## src/rtl/uart_tx_cfg.sv

```systemverilog
// Configurable UART transmitter with a 1-deep holding register and registered line output.
// Frame format (data bits, parity, stop bits) and bit time are fixed at elaboration.
//
// state    | meaning
// ---------+-------------------------------------------------
// S_IDLE   | line high, waiting for the holding register to fill
// S_START  | start bit (line low) for one bit time
// S_DATA   | DATA_BITS data bits, LSB first
// S_PARITY | parity bit (only when PARITY != 0)
// S_STOP   | STOP_BITS stop bits, then next frame or idle
module uart_tx_cfg #(
   parameter int CLK_FREQ  = 25_000_000,
   parameter int BAUD_RATE = 115_200,
   parameter int DATA_BITS = 8,
   parameter int PARITY    = 0,
   parameter int STOP_BITS = 1
) (
   input  logic       i_clk,
   input  logic       i_reset,
   input  logic       i_valid,
   input  logic [7:0] i_data,
   output logic       o_ready,
   output logic       o_tx,
   output logic       o_busy
);

   localparam int CLKS_PER_BIT = CLK_FREQ / BAUD_RATE;
   localparam int CNT_W = (CLKS_PER_BIT > 2) ? $clog2(CLKS_PER_BIT) : 1;
   localparam logic [7:0] DATA_MASK = 8'((1 << DATA_BITS) - 1);

   if (CLKS_PER_BIT < 2 || DATA_BITS < 5 || DATA_BITS > 8 || PARITY < 0 || PARITY > 2 ||
       (STOP_BITS != 1 && STOP_BITS != 2)) begin : g_bad_cfg
      $error("uart_tx_cfg: illegal parameter combination");
   end

   typedef enum logic [2:0] {
      S_IDLE   = 3'd0,
      S_START  = 3'd1,
      S_DATA   = 3'd2,
      S_PARITY = 3'd3,
      S_STOP   = 3'd4
   } state_t;

   state_t             state, state_nxt;
   logic   [CNT_W-1:0] cnt;
   logic   [2:0]       bit_idx;
   logic   [7:0]       shift;
   logic               par_bit;
   logic   [7:0]       hold_data;
   logic               hold_full;
   logic               bit_done;
   logic               load;
   logic               accept;
   logic               par_calc;
   logic               tx_nxt;

   assign bit_done = (cnt == CNT_W'(CLKS_PER_BIT - 1));
   assign load     = (state_nxt == S_START) && (state == S_IDLE || state == S_STOP);
   assign o_ready  = !hold_full && !i_reset;
   assign accept   = i_valid && o_ready;
   assign o_busy   = (state != S_IDLE) || hold_full;
   // Parity comes from the held byte so later changes on i_data cannot affect it.
   assign par_calc = (^(hold_data & DATA_MASK)) ^ (PARITY == 2);

   always_comb begin
      state_nxt = state;
      tx_nxt    = 1'b1;
      case (state)
         S_IDLE: begin
            if (hold_full) state_nxt = S_START;
         end
         S_START: begin
            tx_nxt = 1'b0;
            if (bit_done) state_nxt = S_DATA;
         end
         S_DATA: begin
            tx_nxt = shift[0];
            if (bit_done && bit_idx == 3'(DATA_BITS - 1))
               state_nxt = (PARITY != 0) ? S_PARITY : S_STOP;
         end
         S_PARITY: begin
            tx_nxt = par_bit;
            if (bit_done) state_nxt = S_STOP;
         end
         S_STOP: begin
            if (bit_done && bit_idx == 3'(STOP_BITS - 1))
               state_nxt = hold_full ? S_START : S_IDLE;
         end
         default: begin
            state_nxt = S_IDLE;
         end
      endcase
   end

   always_ff @(posedge i_clk) begin
      if (i_reset) begin
         state     <= S_IDLE;
         o_tx      <= 1'b1;
         cnt       <= '0;
         bit_idx   <= '0;
         shift     <= '0;
         par_bit   <= 1'b0;
         hold_data <= '0;
         hold_full <= 1'b0;
      end else begin
         state <= state_nxt;
         o_tx  <= tx_nxt;

         if (bit_done || state == S_IDLE) cnt <= '0;
         else                             cnt <= cnt + 1'b1;

         if (state_nxt != state) bit_idx <= '0;
         else if (bit_done)      bit_idx <= bit_idx + 3'd1;

         // load needs a full holding register, accept needs an empty one
         if (load) begin
            shift     <= hold_data;
            par_bit   <= par_calc;
            hold_full <= 1'b0;
         end else begin
            if (state == S_DATA && bit_done) shift <= shift >> 1;
            if (accept) begin
               hold_data <= i_data;
               hold_full <= 1'b1;
            end
         end
      end
   end

endmodule

```

## config.mk

```make
export PLATFORM = asap7
export DESIGN_NAME = uart_tx_cfg
export DESIGN_NICKNAME = d
export VERILOG_FILES = /design/src/rtl/uart_tx_cfg.sv
export SDC_FILE = /design/constraint.sdc
export NUM_CORES = 1
export LEC_CHECK = 0
export CAP_MARGIN = 20
export CORE_MARGIN = 1
export CORE_UTILIZATION = 62
export CORNER = TC
export DETAILED_ROUTE_END_ITERATION = 8
export DONT_BUFFER_PORTS = 1
export PLACE_DENSITY = 0.8
export SYNTH_ARGS = -nofsm -noshare
export SYNTH_HDL_FRONTEND = slang
export SYNTH_SLANG_ARGS = --single-unit
```

## constraint.sdc

```tcl
# times in ps, capacitances in fF
create_clock -name i_clk -period 280 [get_ports i_clk]
set_input_delay 28 -clock i_clk [delete_from_list [all_inputs] [get_ports i_clk]]
set_output_delay 28 -clock i_clk [all_outputs]
set_load 2 [all_outputs]
```

# == After elaboration in Yosys (flattened, before gate mapping) ==
# Index checks and enable logic that the tools add are counted.
# W data, S select, Z words.
# op_classes
add_sub_neg,2
n_mul,0
div_mod_pow,0
n_lt_le_gt_ge,0
n_eq_ne,8
shift,0
mux,10
bitwise_logic,1
reduce_logical,20
# ops
op,n
$mux W8,2
$mux W3,5
$pmux W3 S5,1
$add A8 B1 Y8 const B,1
$eq A8 B8 Y1 const B,1
$reduce_xor A8 Y1,1
$eq A3 B1 Y1 const B,2
$eq A3 B2 Y1 const B,2
$eq A3 B3 Y1 const B,2
$logic_and A1 B1 Y1,6
$logic_not A3 Y1,2
$reduce_or A2 Y1,3
$add A3 B1 Y3 const B,1
$logic_or A1 B1 Y1,3
$ne A3 B3 Y1,1
$pmux W1 S3,1
$reduce_bool A3 Y1,1
$logic_not A1 Y1,2
$reduce_and A2 Y1,1
$reduce_bool A2 Y1,1
$mux W1,1
$not A1 Y1,1
# totals
register_bits,33
latchBits,0
ram_bits,0
romBits,0
n_memories,0

# == Logic depth before layout (Yosys ltp) ==
# Gate-level depths: netlist (run 1).
# depth
word_depth,8
depth_mapped,6
mapped_depth_nobuf,5

# == Least setup slack after synthesis (run 1) ==
# Ideal clock, no wire load.
# synth_path
path_type,reg2reg
start,register bit_idx[0]
end,register par_bit
arrival_time_ps,239.4
t_required_ps,259.8
slack_ps,20.4
stages_incl_launch_ff,6
cell_sequence,DFFHQNx1 -> NAND3x1 -> OR5x1 -> OR3x2 -> NAND2x1 -> OA211x2
# synth_between
elab_chain_len,6
word_cells_on_any_way,9
classes_between,eq/ne: 2; mux: 3; reduce/logical: 4
# synth_lines
item,line_no,rtl
from (decl),46,logic [2:0] bit_idx;
from (signal assigned),113,else if (bit_done) bit_idx <= bit_idx + 3'd1;
$eq A3 B3 Y1 or $logic_not A3 Y1 (tied branches),"78, 86",
"$logic_and A1 B1 Y1, on equally long branches","78, 86",
"$mux W3, on equally long branches","78, 86",
$pmux W3 S5 *,68,case (state)
$eq A3 B1 Y1 *,58,assign load = (state_nxt == S_START) && (state == S_IDLE || state == S_STOP);
$logic_and A1 B1 Y1 *,58,
to (signal assigned),118,par_bit <= par_calc;
to (decl),48,logic par_bit;
# Mark *: on every way between the ends. The rest lies on a longest branch, timed or not.
# A chain may end at the register's enable or synchronous reset.

# == Worst setup path after layout (run 1) ==
# layout_path
start,register bit_idx[2]
end,register par_bit
# Same word-level chain as after synthesis.

==> results of run 1 <==
-- cell families (layout without fill, tap and decap cells) --
group,after synthesis,count (layout),share of synthesized area
XOR/XNOR,10,10,0.0659
flip-flops,33,33,0.395
AO/OA/AOI/OAI,33,33,0.155
AND/OR/NAND/NOR,89,89,0.339
buffers and inverters,20,46,0.0449
-- synth_stat cells (4+ instances only) --
library cell,instances,area [sq um]
DFFHQNx1_ASAP7_75t_R,33,9.62
NAND2x1_ASAP7_75t_R,33,2.89
AND3x1_ASAP7_75t_R,13,1.14
INVx1_ASAP7_75t_R,11,0.481
OA211x2_ASAP7_75t_R,11,1.28
NOR2x1_ASAP7_75t_R,9,0.787
AO32x1_ASAP7_75t_R,8,0.933
AND2x2_ASAP7_75t_R,7,0.612
OR3x1_ASAP7_75t_R,7,0.612
XNOR2x2_ASAP7_75t_R,7,1.12
OR4x1_ASAP7_75t_R,6,0.612
AO21x1_ASAP7_75t_R,4,0.350
BUFx2_ASAP7_75t_R,4,0.292
INVx2_ASAP7_75t_R,4,0.233
OA21x2_ASAP7_75t_R,4,0.408
-- worst max-delay path: cells and delay by family, from the launching register on --
family | cells | cell delay (ps)
DFF | 1 | 69
AOI/OAI and AO/OA | 1 | 36
and+or+nand+nor | 4 | 154
-- stage by stage --
step / setup slack (ps) / power [W] / instance area [sq um] / hold slack, ps
4_1_cts: 12.4 / 0.000299 / 27.9 / 2.45
5_1_grt: 1.87 / 0.000305 / 27.9 / 0.0343
3_3_place_gp: 15.0 / 0.000202 / 26.4 / 24.7
2_1_floorplan: 20.4 / 0.000199 / 24.3 / 47.4
3_5_place_dp: 12.2 / 0.000203 / 26.4 / 24.2
6_report: 7.95 / 0.000298 / 27.9 / 1.90
-- cell usage in the layout (no fill, tap or decap), types with 3 or more instances in the layout --
cell / count
NAND2x1_ASAP7_75t_R: 33
DFFHQNx1_ASAP7_75t_R: 33
BUFx2_ASAP7_75t_R: 16
AND3x1_ASAP7_75t_R: 13
BUFx3_ASAP7_75t_R: 13
INVx1_ASAP7_75t_R: 11
OA211x2_ASAP7_75t_R: 11
NOR2x1_ASAP7_75t_R: 9
AO32x1_ASAP7_75t_R: 8
AND2x2_ASAP7_75t_R: 7
OR3x1_ASAP7_75t_R: 7
XNOR2x2_ASAP7_75t_R: 7
OR4x1_ASAP7_75t_R: 6
INVx2_ASAP7_75t_R: 4
AO21x1_ASAP7_75t_R: 4
OA21x2_ASAP7_75t_R: 4
AND4x1_ASAP7_75t_R: 3
AOI21x1_ASAP7_75t_R: 3
XOR2x2_ASAP7_75t_R: 3
-- worst max path at each step --
stage | startpoint | endpoint | slack (ps) | cells after the start
floorplan | bit_idx[0] | par_bit | 20 | 5
global placement | bit_idx[2] | par_bit | 15 | 5
detailed placement | cnt[3] | shift[6] | 12 | 4
CTS | cnt[3] | shift[6] | 12 | 4
global route | bit_idx[2] | par_bit | 2 | 5
finish | bit_idx[2] | par_bit | 8 | 5
-- power by group through the flow --
stage,clock network (W),registers [W],logic [W]
2_1_floorplan,0,0.000159,0.0000391
3_3_place_gp,0,0.000159,0.0000433
3_5_place_dp,0,0.000159,0.0000440
4_1_cts,0.0000988,0.000153,0.0000475
5_1_grt,0.000102,0.000153,0.0000498
6_report,0.0000981,0.000153,0.0000474
-- layout make-up --
type / instances / area, sq um
Timing Repair Buffer: 23 / 1.87
Inverter: 15 / 0.714
Multi-Input combinational cell: 132 / 13.6
Fill cell: 174 / 8.94
Tap cell: 44 / 1.28
Sequential cell: 33 / 9.62
Clock buffer: 8 / 0.846
-- metal layers --
metal	wire, um	track usage	vias to the layer above
M5	8	0.0226	0
M4	32	0.0313	14
M6	0	0	0
M7	0	0	-
M2	156	0.154	928
M3	207	0.173	91
M1	-	-	699
-- timing repair --
item,CTS,global route
hold endpoints to repair,23,0
setup buffers,0,0
hold buffers,10,0
-- sequential cells by signal, indices dropped and copies added (netlist names) --
name,flops
bit_idx,3
cnt,8
hold_data,8
hold_full,1
o_tx,1
par_bit,1
shift,8
state,3
==> summary.txt, run 1 <==
Global routing
  • Global-route wire length before repair: approximately 690 um
  • Pin count of the biggest net entering global routing: 17
  • Grt total ovfl: 0
  • Vias in the first global route: 1653
  • Global Route Usage Sum: 0.0789

Yosys
  • Number of nets in the synthesized netlist: slightly below 200
  • Number of flip-flops and latches in the synthesized netlist: 33
  • Unique masters post-synth: 29
  • Primary FF master, synth: DFFHQNx1_ASAP7_75t_R
  • Seq/Total Area, Yosys: 0.395
  • Post-synthesis average cell area: about 0.13 sq um
  • Ys Warns: 1
  • Share of synthesized flip-flops with an asynchronous set or reset: 0
  • Post-synth design cell area: 24.3 sq um
  • Number of cells produced by synthesis: 185

Timing
  • Shortest period the worst path allows: 272 ps
  • Maximum operating frequency: 3680 MHz
  • Final setup violation count: 0
  • Final hold violations: 0
  • Worst slew margin relative to its limit: 0.590
  • RSZ-0062 raised after global routing: false
  • Fin. max-slew vios: 0
  • Sum of negative setup slack: 0 ps
  • Worst Max-Slew Pin Slew: 131 ps
  • Setup clock skew after layout: 4.77 ps
  • Final critical-path share of the clock period: 0.972

Setup path
  • Reg-to-reg critical path endpoint: par_bit
  • Path depth of the worst reg2reg path: 5
  • Cell-by-cell listing of the critical path: NAND3x1 -> OR5x1 -> OR3x2 -> NAND2x1 -> OA211x2
  • Kind of end point of the critical path: flop
  • Critical setup path kind: flop to flop
  • Worst-path cell with the longest stage delay: DFFHQNx1_ASAP7_75t_R
  • Peak per-stage delay on the critical path: ~70 ps
  • CP max FO: 8
  • Data arrival at the endpoint of the critical path: 312 ps
  • Critical path data required time: between 300 and 400 ps
  • Setup slack of the most critical reg-to-reg path: 8 ps
  • R2R Path Start: bit_idx[2]
  • Critical path startpoint category: flop

Detailed routing
  • TritonRoute pass-1 iters: 2
  • Violation count after the first detailed-route iteration: 45
  • Via Count: 1732
  • DR WL/cell: 1.58 um
  • Via density per instance: 6.79
  • DRC violation count after routing: 0
  • Wirelength, routed: 404 um
  • Post-route antenna net violation count: 0

Clock tree
  • Clock slew at the register clock pins of the worst setup and hold paths: 32 ps
  • Clock tree from TritonCTS: done
  • Latest clock arrival within the worst-skew pair: 52 ps
  • Number of buffers on the longest clock path: 2
  • Clock buffer count from CTS: 5
  • H-tree depth: 2
  • Cts repair resizes: 0
  • Root buffer cell: BUFx2_ASAP7_75t_R
  • Number of sinks on the clock net: 33

Run status
  • Run status: complete, no violations

Power and ir drop
  • Switching power: ~0.000074 W
  • Cell internal pwr: ~0.00022 W
  • Part of the power in combinational logic: 0.159
  • Seq pwr share: 0.512
  • Peak VDD IR: 3600 uV
  • Total leakage power: 25.0 nW
  • Switching Share: 0.246
  • Clock power share: 0.329
  • Power per cell area: between 10000 and 15000 nW/um^2

Placement
  • Port buffer count: 0
  • Placed cell count: 237
  • Post-DP HPWL: roughly 300 um
  • Routability Congestion: between 0.5 and 0.6

Floorplan
  • Starting density of the core: 0.660
  • Die Outline Area: around 68 sq um
  • Number of cell rows: 22
  • Core box area: 36.9 sq um
  • Width of the die: 8.26 um
  • Die Y-Extent: around 8.3 um
  • Ports placed on the boundary: 14

Cells and area
  • Layout area overhead: 14.9%
  • Number of antenna diodes: 0
  • Final Net Count: 221
  • Post-route core utilization: 0.758
  • Number of standard cells in the final layout excluding fillers: about 260
  • Fraction of final layout cells sized beyond drive strength 1: 0.355

Job
  • # Max-Cap Violations: 0

Hold path
  • Source of the worst hold timing path: i_reset
  • Worst min path class: input pin to flop
  • Worst-case hold path end point: state[2]
  • WHS Path Cells: 2
(Power assumes the default switching activity.)
==> run 2: changes to the inputs <==
--- a/config.mk
+++ b/config.mk
@@ -6,7 +6,7 @@
 export NUM_CORES = 1
 export LEC_CHECK = 0
 export CAP_MARGIN = 20
-export CORE_MARGIN = 1
+export CORE_MARGIN = 3
 export CORE_UTILIZATION = 62
 export CORNER = TC
 export DETAILED_ROUTE_END_ITERATION = 8
==> summary.txt, run 2 (synthesis results as in run 1) <==
Run status
  • Run status: complete, no violations

Clock tree
  • Latest clock arrival within the worst-skew pair: 52 ps
  • Clock slew at the register clock pins of the worst setup and hold paths: 32 ps
  • Root buffer cell: BUFx2_ASAP7_75t_R
  • H-tree depth: 2
  • Number of sinks on the clock net: 33
  • Clock tree from TritonCTS: done
  • Number of buffers on the longest clock path: 2
  • Clock buffer count from CTS: 5

Cells and area
  • Most used cells in the layout excluding fill and tap cells: NAND2x1_ASAP7_75t_R (33), DFFHQNx1_ASAP7_75t_R (33), BUFx2_ASAP7_75t_R (21), BUFx3_ASAP7_75t_R (14), AND3x1_ASAP7_75t_R (13)
  • Final design instance area without fill: ~29 sq um
  • Number of standard cells in the final layout excluding fillers: 262
  • Largest registers ranked by flip-flop count: cnt x8, hold_data x8, shift x8
  • Number of inserted filler cells in the final layout: ~160
  • Layout area overhead: 18.5%
  • Final Net Count: 228
  • Multi-input logic area: 13.6 sq um
  • Fraction of final layout cells sized beyond drive strength 1: 0.376
  • Area occupied by registers: 9.62 sq um
  • Number of antenna diodes: 0

Global routing
  • Global Route Usage Sum: 0.0360
  • Vias in the first global route: 1664
  • Global-route wire length before repair: 717 um
  • Grt total ovfl: 0
  • Pin count of the biggest net entering global routing: 17

Timing
  • Sum of negative setup slack: 0 ps
  • Final hold violations: 0
  • RSZ-0062 raised after global routing: false
  • Final setup violation count: 0
  • Final critical-path share of the clock period: 0.969
  • Worst Max-Slew Pin Slew: 133 ps
  • Setup clock skew after layout: ~5.1 ps
  • Worst Hold Margin: 3.51 ps
  • Shortest period the worst path allows: 271 ps
  • Maximum operating frequency: 3690 MHz
  • Fin. max-slew vios: 0
  • Worst slew margin relative to its limit: 0.584

Setup path
  • Critical setup path kind: flop to flop
  • CP max FO: 8
  • R2R Path Start: cnt[3]
  • Critical path data required time: 321 ps
  • Data arrival at the endpoint of the critical path: 312 ps
  • Kind of end point of the critical path: flop
  • Critical path origin: cnt[3]
  • Critical path startpoint category: flop

Floorplan
  • Die Outline Area: 150 sq um
  • Number of cell rows: 22
  • Die Y-Extent: ~12 um
  • Core box area: between 30 and 40 sq um
  • Width of the die: 12.3 um
  • Starting density of the core: 0.660
  • Ports placed on the boundary: 14

Detailed routing
  • Via Count: 1765
  • Post-route antenna net violation count: 0
  • DR WL/cell: between 1.5 and 2 um
  • DRC violation count after routing: 0
  • Violation count after the first detailed-route iteration: 73
  • Via density per instance: about 6.7
  • Wirelength, routed: 441 um
  • TritonRoute pass-1 iters: 3

Power and ir drop
  • Power per cell area: 11600 nW/um^2
  • Power consumption: 0.000335 W
  • Total leakage power: between 20 and 30 nW
  • Peak VDD IR: a little over 4000 uV

Placement
  • Placed cell count: ~240
  • Placement-stage cell area: 26.4 sq um
  • Routability Congestion: 0.517
  • Post-DP HPWL: 330 um
  • Port buffer count: 0

Job
  • # Max-Cap Violations: 0

Hold path
  • Source of the worst hold timing path: i_data[0]
  • Worst min path class: input pin to flop
## run 2: cell types whose count changed in the layout (fill, tap and decap cells not counted), sizes merged
cell  delta
BUF      +7
## run 2: critical path, stage by stage (launching register included)
cell	delay, ps
DFFHQNx1_ASAP7_75t_R	73
OR4x1_ASAP7_75t_R	51
OR5x1_ASAP7_75t_R	83
NAND2x1_ASAP7_75t_R	25
AO32x1_ASAP7_75t_R	28
## run 2: metal layers
layer  GRT usage  vias to the layer above  wire [um]  part of all wire
M5       0.00780                        0          9             0.020
M2        0.0642                      951        141              0.32
M6             0                        0          0                 0
M3        0.0772                       89        236              0.54
M1             -                      713          -                 -
M4        0.0251                       12         55              0.12
M7             0                        -          0                 0
## run 2: metrics by stage
step	util	worst slack (ps)
2_1_floorplan	-	20.4
3_3_place_gp	0.715	12.7
5_1_grt	0.782	2.54
3_5_place_dp	0.715	6.76
6_report	0.782	8.69
4_1_cts	0.770	6.22
## run 2: path summary, 6_finish.rpt
check | cells past startpoint | to | slack (ps)
max | 4 | shift[6] | 9
min | 2 | hold_data[0] | 4
max reg2reg | 4 | shift[6] | 9
min reg2reg | 2 | o_tx | 69
## run 2: where the power goes
part           total [W]  switching [W]  internal (W)
clock           0.000133      0.0000497     0.0000832
sequential      0.000153     0.00000608      0.000147
combinational  0.0000487      0.0000213     0.0000274
total           0.000335      0.0000771      0.000258
## run 2: what timing repair did
item / in CTS / in global routing
resized for setup: 0 / 0
endpoints found under the setup margin: 0 / 1
endpoints found under the hold margin: 23 / 5
hold buffers: 11 / 5
setup buffers: 0 / 1
## run 2: area by class of cell
type                    instances  share of cell area
multi-input cells             132               0.472
flip-flops and latches         33               0.334
repair buffers                 30              0.0829
well taps                      44              0.0445
clock buffers                   8              0.0420
inverters                      15              0.0248
==> run 3: changes to the inputs <==
--- a/config.mk
+++ b/config.mk
@@ -11,7 +11,9 @@
 export CORNER = TC
 export DETAILED_ROUTE_END_ITERATION = 8
 export DONT_BUFFER_PORTS = 1
+export GPL_TIMING_DRIVEN = 0
 export PLACE_DENSITY = 0.8
+export SKIP_CTS_REPAIR_TIMING = 1
 export SYNTH_ARGS = -nofsm -noshare
 export SYNTH_HDL_FRONTEND = slang
 export SYNTH_SLANG_ARGS = --single-unit
==> constraint.sdc (replaced) <==
# times in ps, capacitances in fF
create_clock -name i_clk -period 250 [get_ports i_clk]
set_input_delay 25 -clock i_clk [delete_from_list [all_inputs] [get_ports i_clk]]
set_output_delay 25 -clock i_clk [all_outputs]
set_load 2 [all_outputs]
==> summary.txt, run 3 (synthesis results as in run 1) <==
Setup path
  • Peak per-stage delay on the critical path: about 64 ps
  • Critical path data required time: 289 ps
  • CP max FO: 8
  • Cell-by-cell listing of the critical path: INVx1 -> OR4x2 -> OR3x2 -> NAND2x2 -> OA211x2
  • R2R Path Start: cnt[5]
  • Worst-path cell with the longest stage delay: DFFHQNx1_ASAP7_75t_R
  • Data arrival at the endpoint of the critical path: 306 ps
  • Critical path startpoint category: flop
  • Kind of end point of the critical path: flop
  • Critical path origin: cnt[5]
  • Critical setup path kind: flop to flop

Cells and area
  • Number of inserted filler cells in the final layout: 173
  • Number of antenna diodes: 0
  • Final Net Count: 237
  • Layout area overhead: 20.1%
  • Most common library cell in the layout ignoring fill and taps: NAND2x1_ASAP7_75t_R
  • Most used cells in the layout excluding fill and tap cells: NAND2x1_ASAP7_75t_R (31), DFFHQNx1_ASAP7_75t_R (29), BUFx2_ASAP7_75t_R (28), BUFx3_ASAP7_75t_R (16), AND3x1_ASAP7_75t_R (13)
  • Largest registers ranked by flip-flop count: cnt x8, hold_data x8, shift x8
  • Fraction of final layout cells sized beyond drive strength 1: 0.429
  • Final design instance area without fill: 29.2 sq um

Clock tree
  • Root buffer cell: BUFx2_ASAP7_75t_R
  • Clock slew at the register clock pins of the worst setup and hold paths: a little over 30 ps
  • H-tree depth: 2
  • Number of buffers on the longest clock path: 2
  • Clock tree from TritonCTS: done
  • Clock buffer count from CTS: 5
  • Latest clock arrival within the worst-skew pair: 51 ps
  • Number of sinks on the clock net: 33

Floorplan
  • Core box area: 36.9 sq um
  • Die Outline Area: 150 sq um
  • Die Y-Extent: 12.3 um
  • Number of cell rows: 22
  • Width of the die: 12.3 um
  • Ports placed on the boundary: 14
  • Starting density of the core: 0.660

Hold path
  • Source of the worst hold timing path: i_valid
  • Worst min path class: input pin to flop

Power and ir drop
  • Part of the power in combinational logic: 0.177
  • Switching power: approximately 0.000082 W
  • Cell internal pwr: 0.000228 W
  • Peak VDD IR: approximately 3500 uV
  • Power per cell area: 10600 nW/um^2
  • Seq pwr share: 0.557
  • Switching Share: 0.265
  • Total leakage power: 27.3 nW
  • Clock power share: 0.266

Timing
  • Worst Max-Slew Pin Slew: about 80 ps
  • Final hold violations: 0
  • Final setup violation count: 13
  • Final critical-path share of the clock period: 1.07
  • Setup WS post-layout: -17.4 ps
  • Fin. max-slew vios: 0
  • Setup clock skew after layout: 4.53 ps
  • RSZ-0062 raised after global routing: true
  • Maximum operating frequency: 3740 MHz
  • Shortest period the worst path allows: approximately 270 ps
  • Worst slew margin relative to its limit: 0.751
  • Worst Hold Margin: 10.3 ps

Global routing
  • Grt total ovfl: 0
  • Global Route Usage Sum: 0.0355
  • Global-route wire length before repair: 708 um
  • Vias in the first global route: 1567
  • Pin count of the biggest net entering global routing: 11

Detailed routing
  • DRC violation count after routing: 0
  • Wirelength, routed: 458 um
  • Post-route antenna net violation count: 0
  • M4 Wirelength: 47 um
  • Via Count: 1766
  • Via density per instance: 6.54
  • Uppermost signal routing layer after detailed routing: M5
  • TritonRoute pass-1 iters: 3
  • DR WL/cell: 1.70 um
  • Length of routed wiring on M2: 159 um
  • Violation count after the first detailed-route iteration: 36
  • Sum of M3 wire segment lengths after detailed routing: 239 um

Placement
  • Post-DP HPWL: 319 um
  • Routability Congestion: 0.514
  • Port buffer count: 0
  • Placement-stage cell area: 25.7 sq um

Run status
  • Run status: finished with violations
  • Failing checks: negative setup slack

Job
  • # Max-Cap Violations: 0
==> run 3: changes by cell type in the layout (fill, tap and decap cells not counted), sizes merged <==
cell | previous run | this run
BUF | 38 | 46
==> run 3: per-layer routing <==
layer | vias to the layer above | global-route usage
M4 | 14 | 0.0238
M3 | 88 | 0.0732
M2 | 934 | 0.0644
M5 | 0 | 0.0113
M1 | 730 | -
M7 | - | 0
M6 | 0 | 0
==> run 3: worst max-delay path, delay by kind of cell, from the launching register on <==
family	cells	cell delay, ps
AND/OR/NAND/NOR	3	139
flip-flops	1	64
AO/OA/AOI/OAI	1	32
buffers and inverters	1	16
==> run 3: final cells by class <==
class	instances	area, sq um	share of cell area
clock buffers	7	0.554	0.0190
flip-flops and latches	33	9.68	0.331
multi-input cells	132	13.9	0.474
well taps	44	1.28	0.0439
plain buffers	5	0.437	0.0150
repair buffers	34	2.71	0.0928
inverters	15	0.714	0.0244
==> run 3: per-stage QoR <==
step / setup TNS (ps) / cells / power (W) / util / setup WS [ps]
2_1_floorplan: -19.7 / 185 / 0.000223 / - / -4.96
6_report: -188 / 270 / 0.000311 / 0.792 / -17.4
3_3_place_gp: -231 / 229 / 0.000227 / 0.698 / -21.1
5_1_grt: -256 / 270 / 0.000318 / 0.792 / -21.9
4_1_cts: -287 / 236 / 0.000303 / 0.713 / -25.0
3_5_place_dp: -250 / 229 / 0.000227 / 0.698 / -22.3
==> run 3: path summary, 6_finish.rpt <==
check | to | depth (start not counted) | slack, ps
worst min register to register | o_tx | 2 | 66
worst max register to register | par_bit | 5 | -17
worst max-delay path | par_bit | 5 | -17
worst min-delay path | hold_full | 3 | 10
==> run 3: power by group through the flow <==
| stage | clock network [W] | registers (W) | logic, W |
|---|---|---|---|
| after CTS | 0.0000824 | 0.000173 | 0.0000481 |
| after global placement | 0 | 0.000180 | 0.0000473 |
| after global routing | 0.0000869 | 0.000174 | 0.0000575 |
| final | 0.0000825 | 0.000173 | 0.0000551 |
| after floorplan | 0 | 0.000179 | 0.0000441 |
| after detailed placement | 0 | 0.000180 | 0.0000477 |
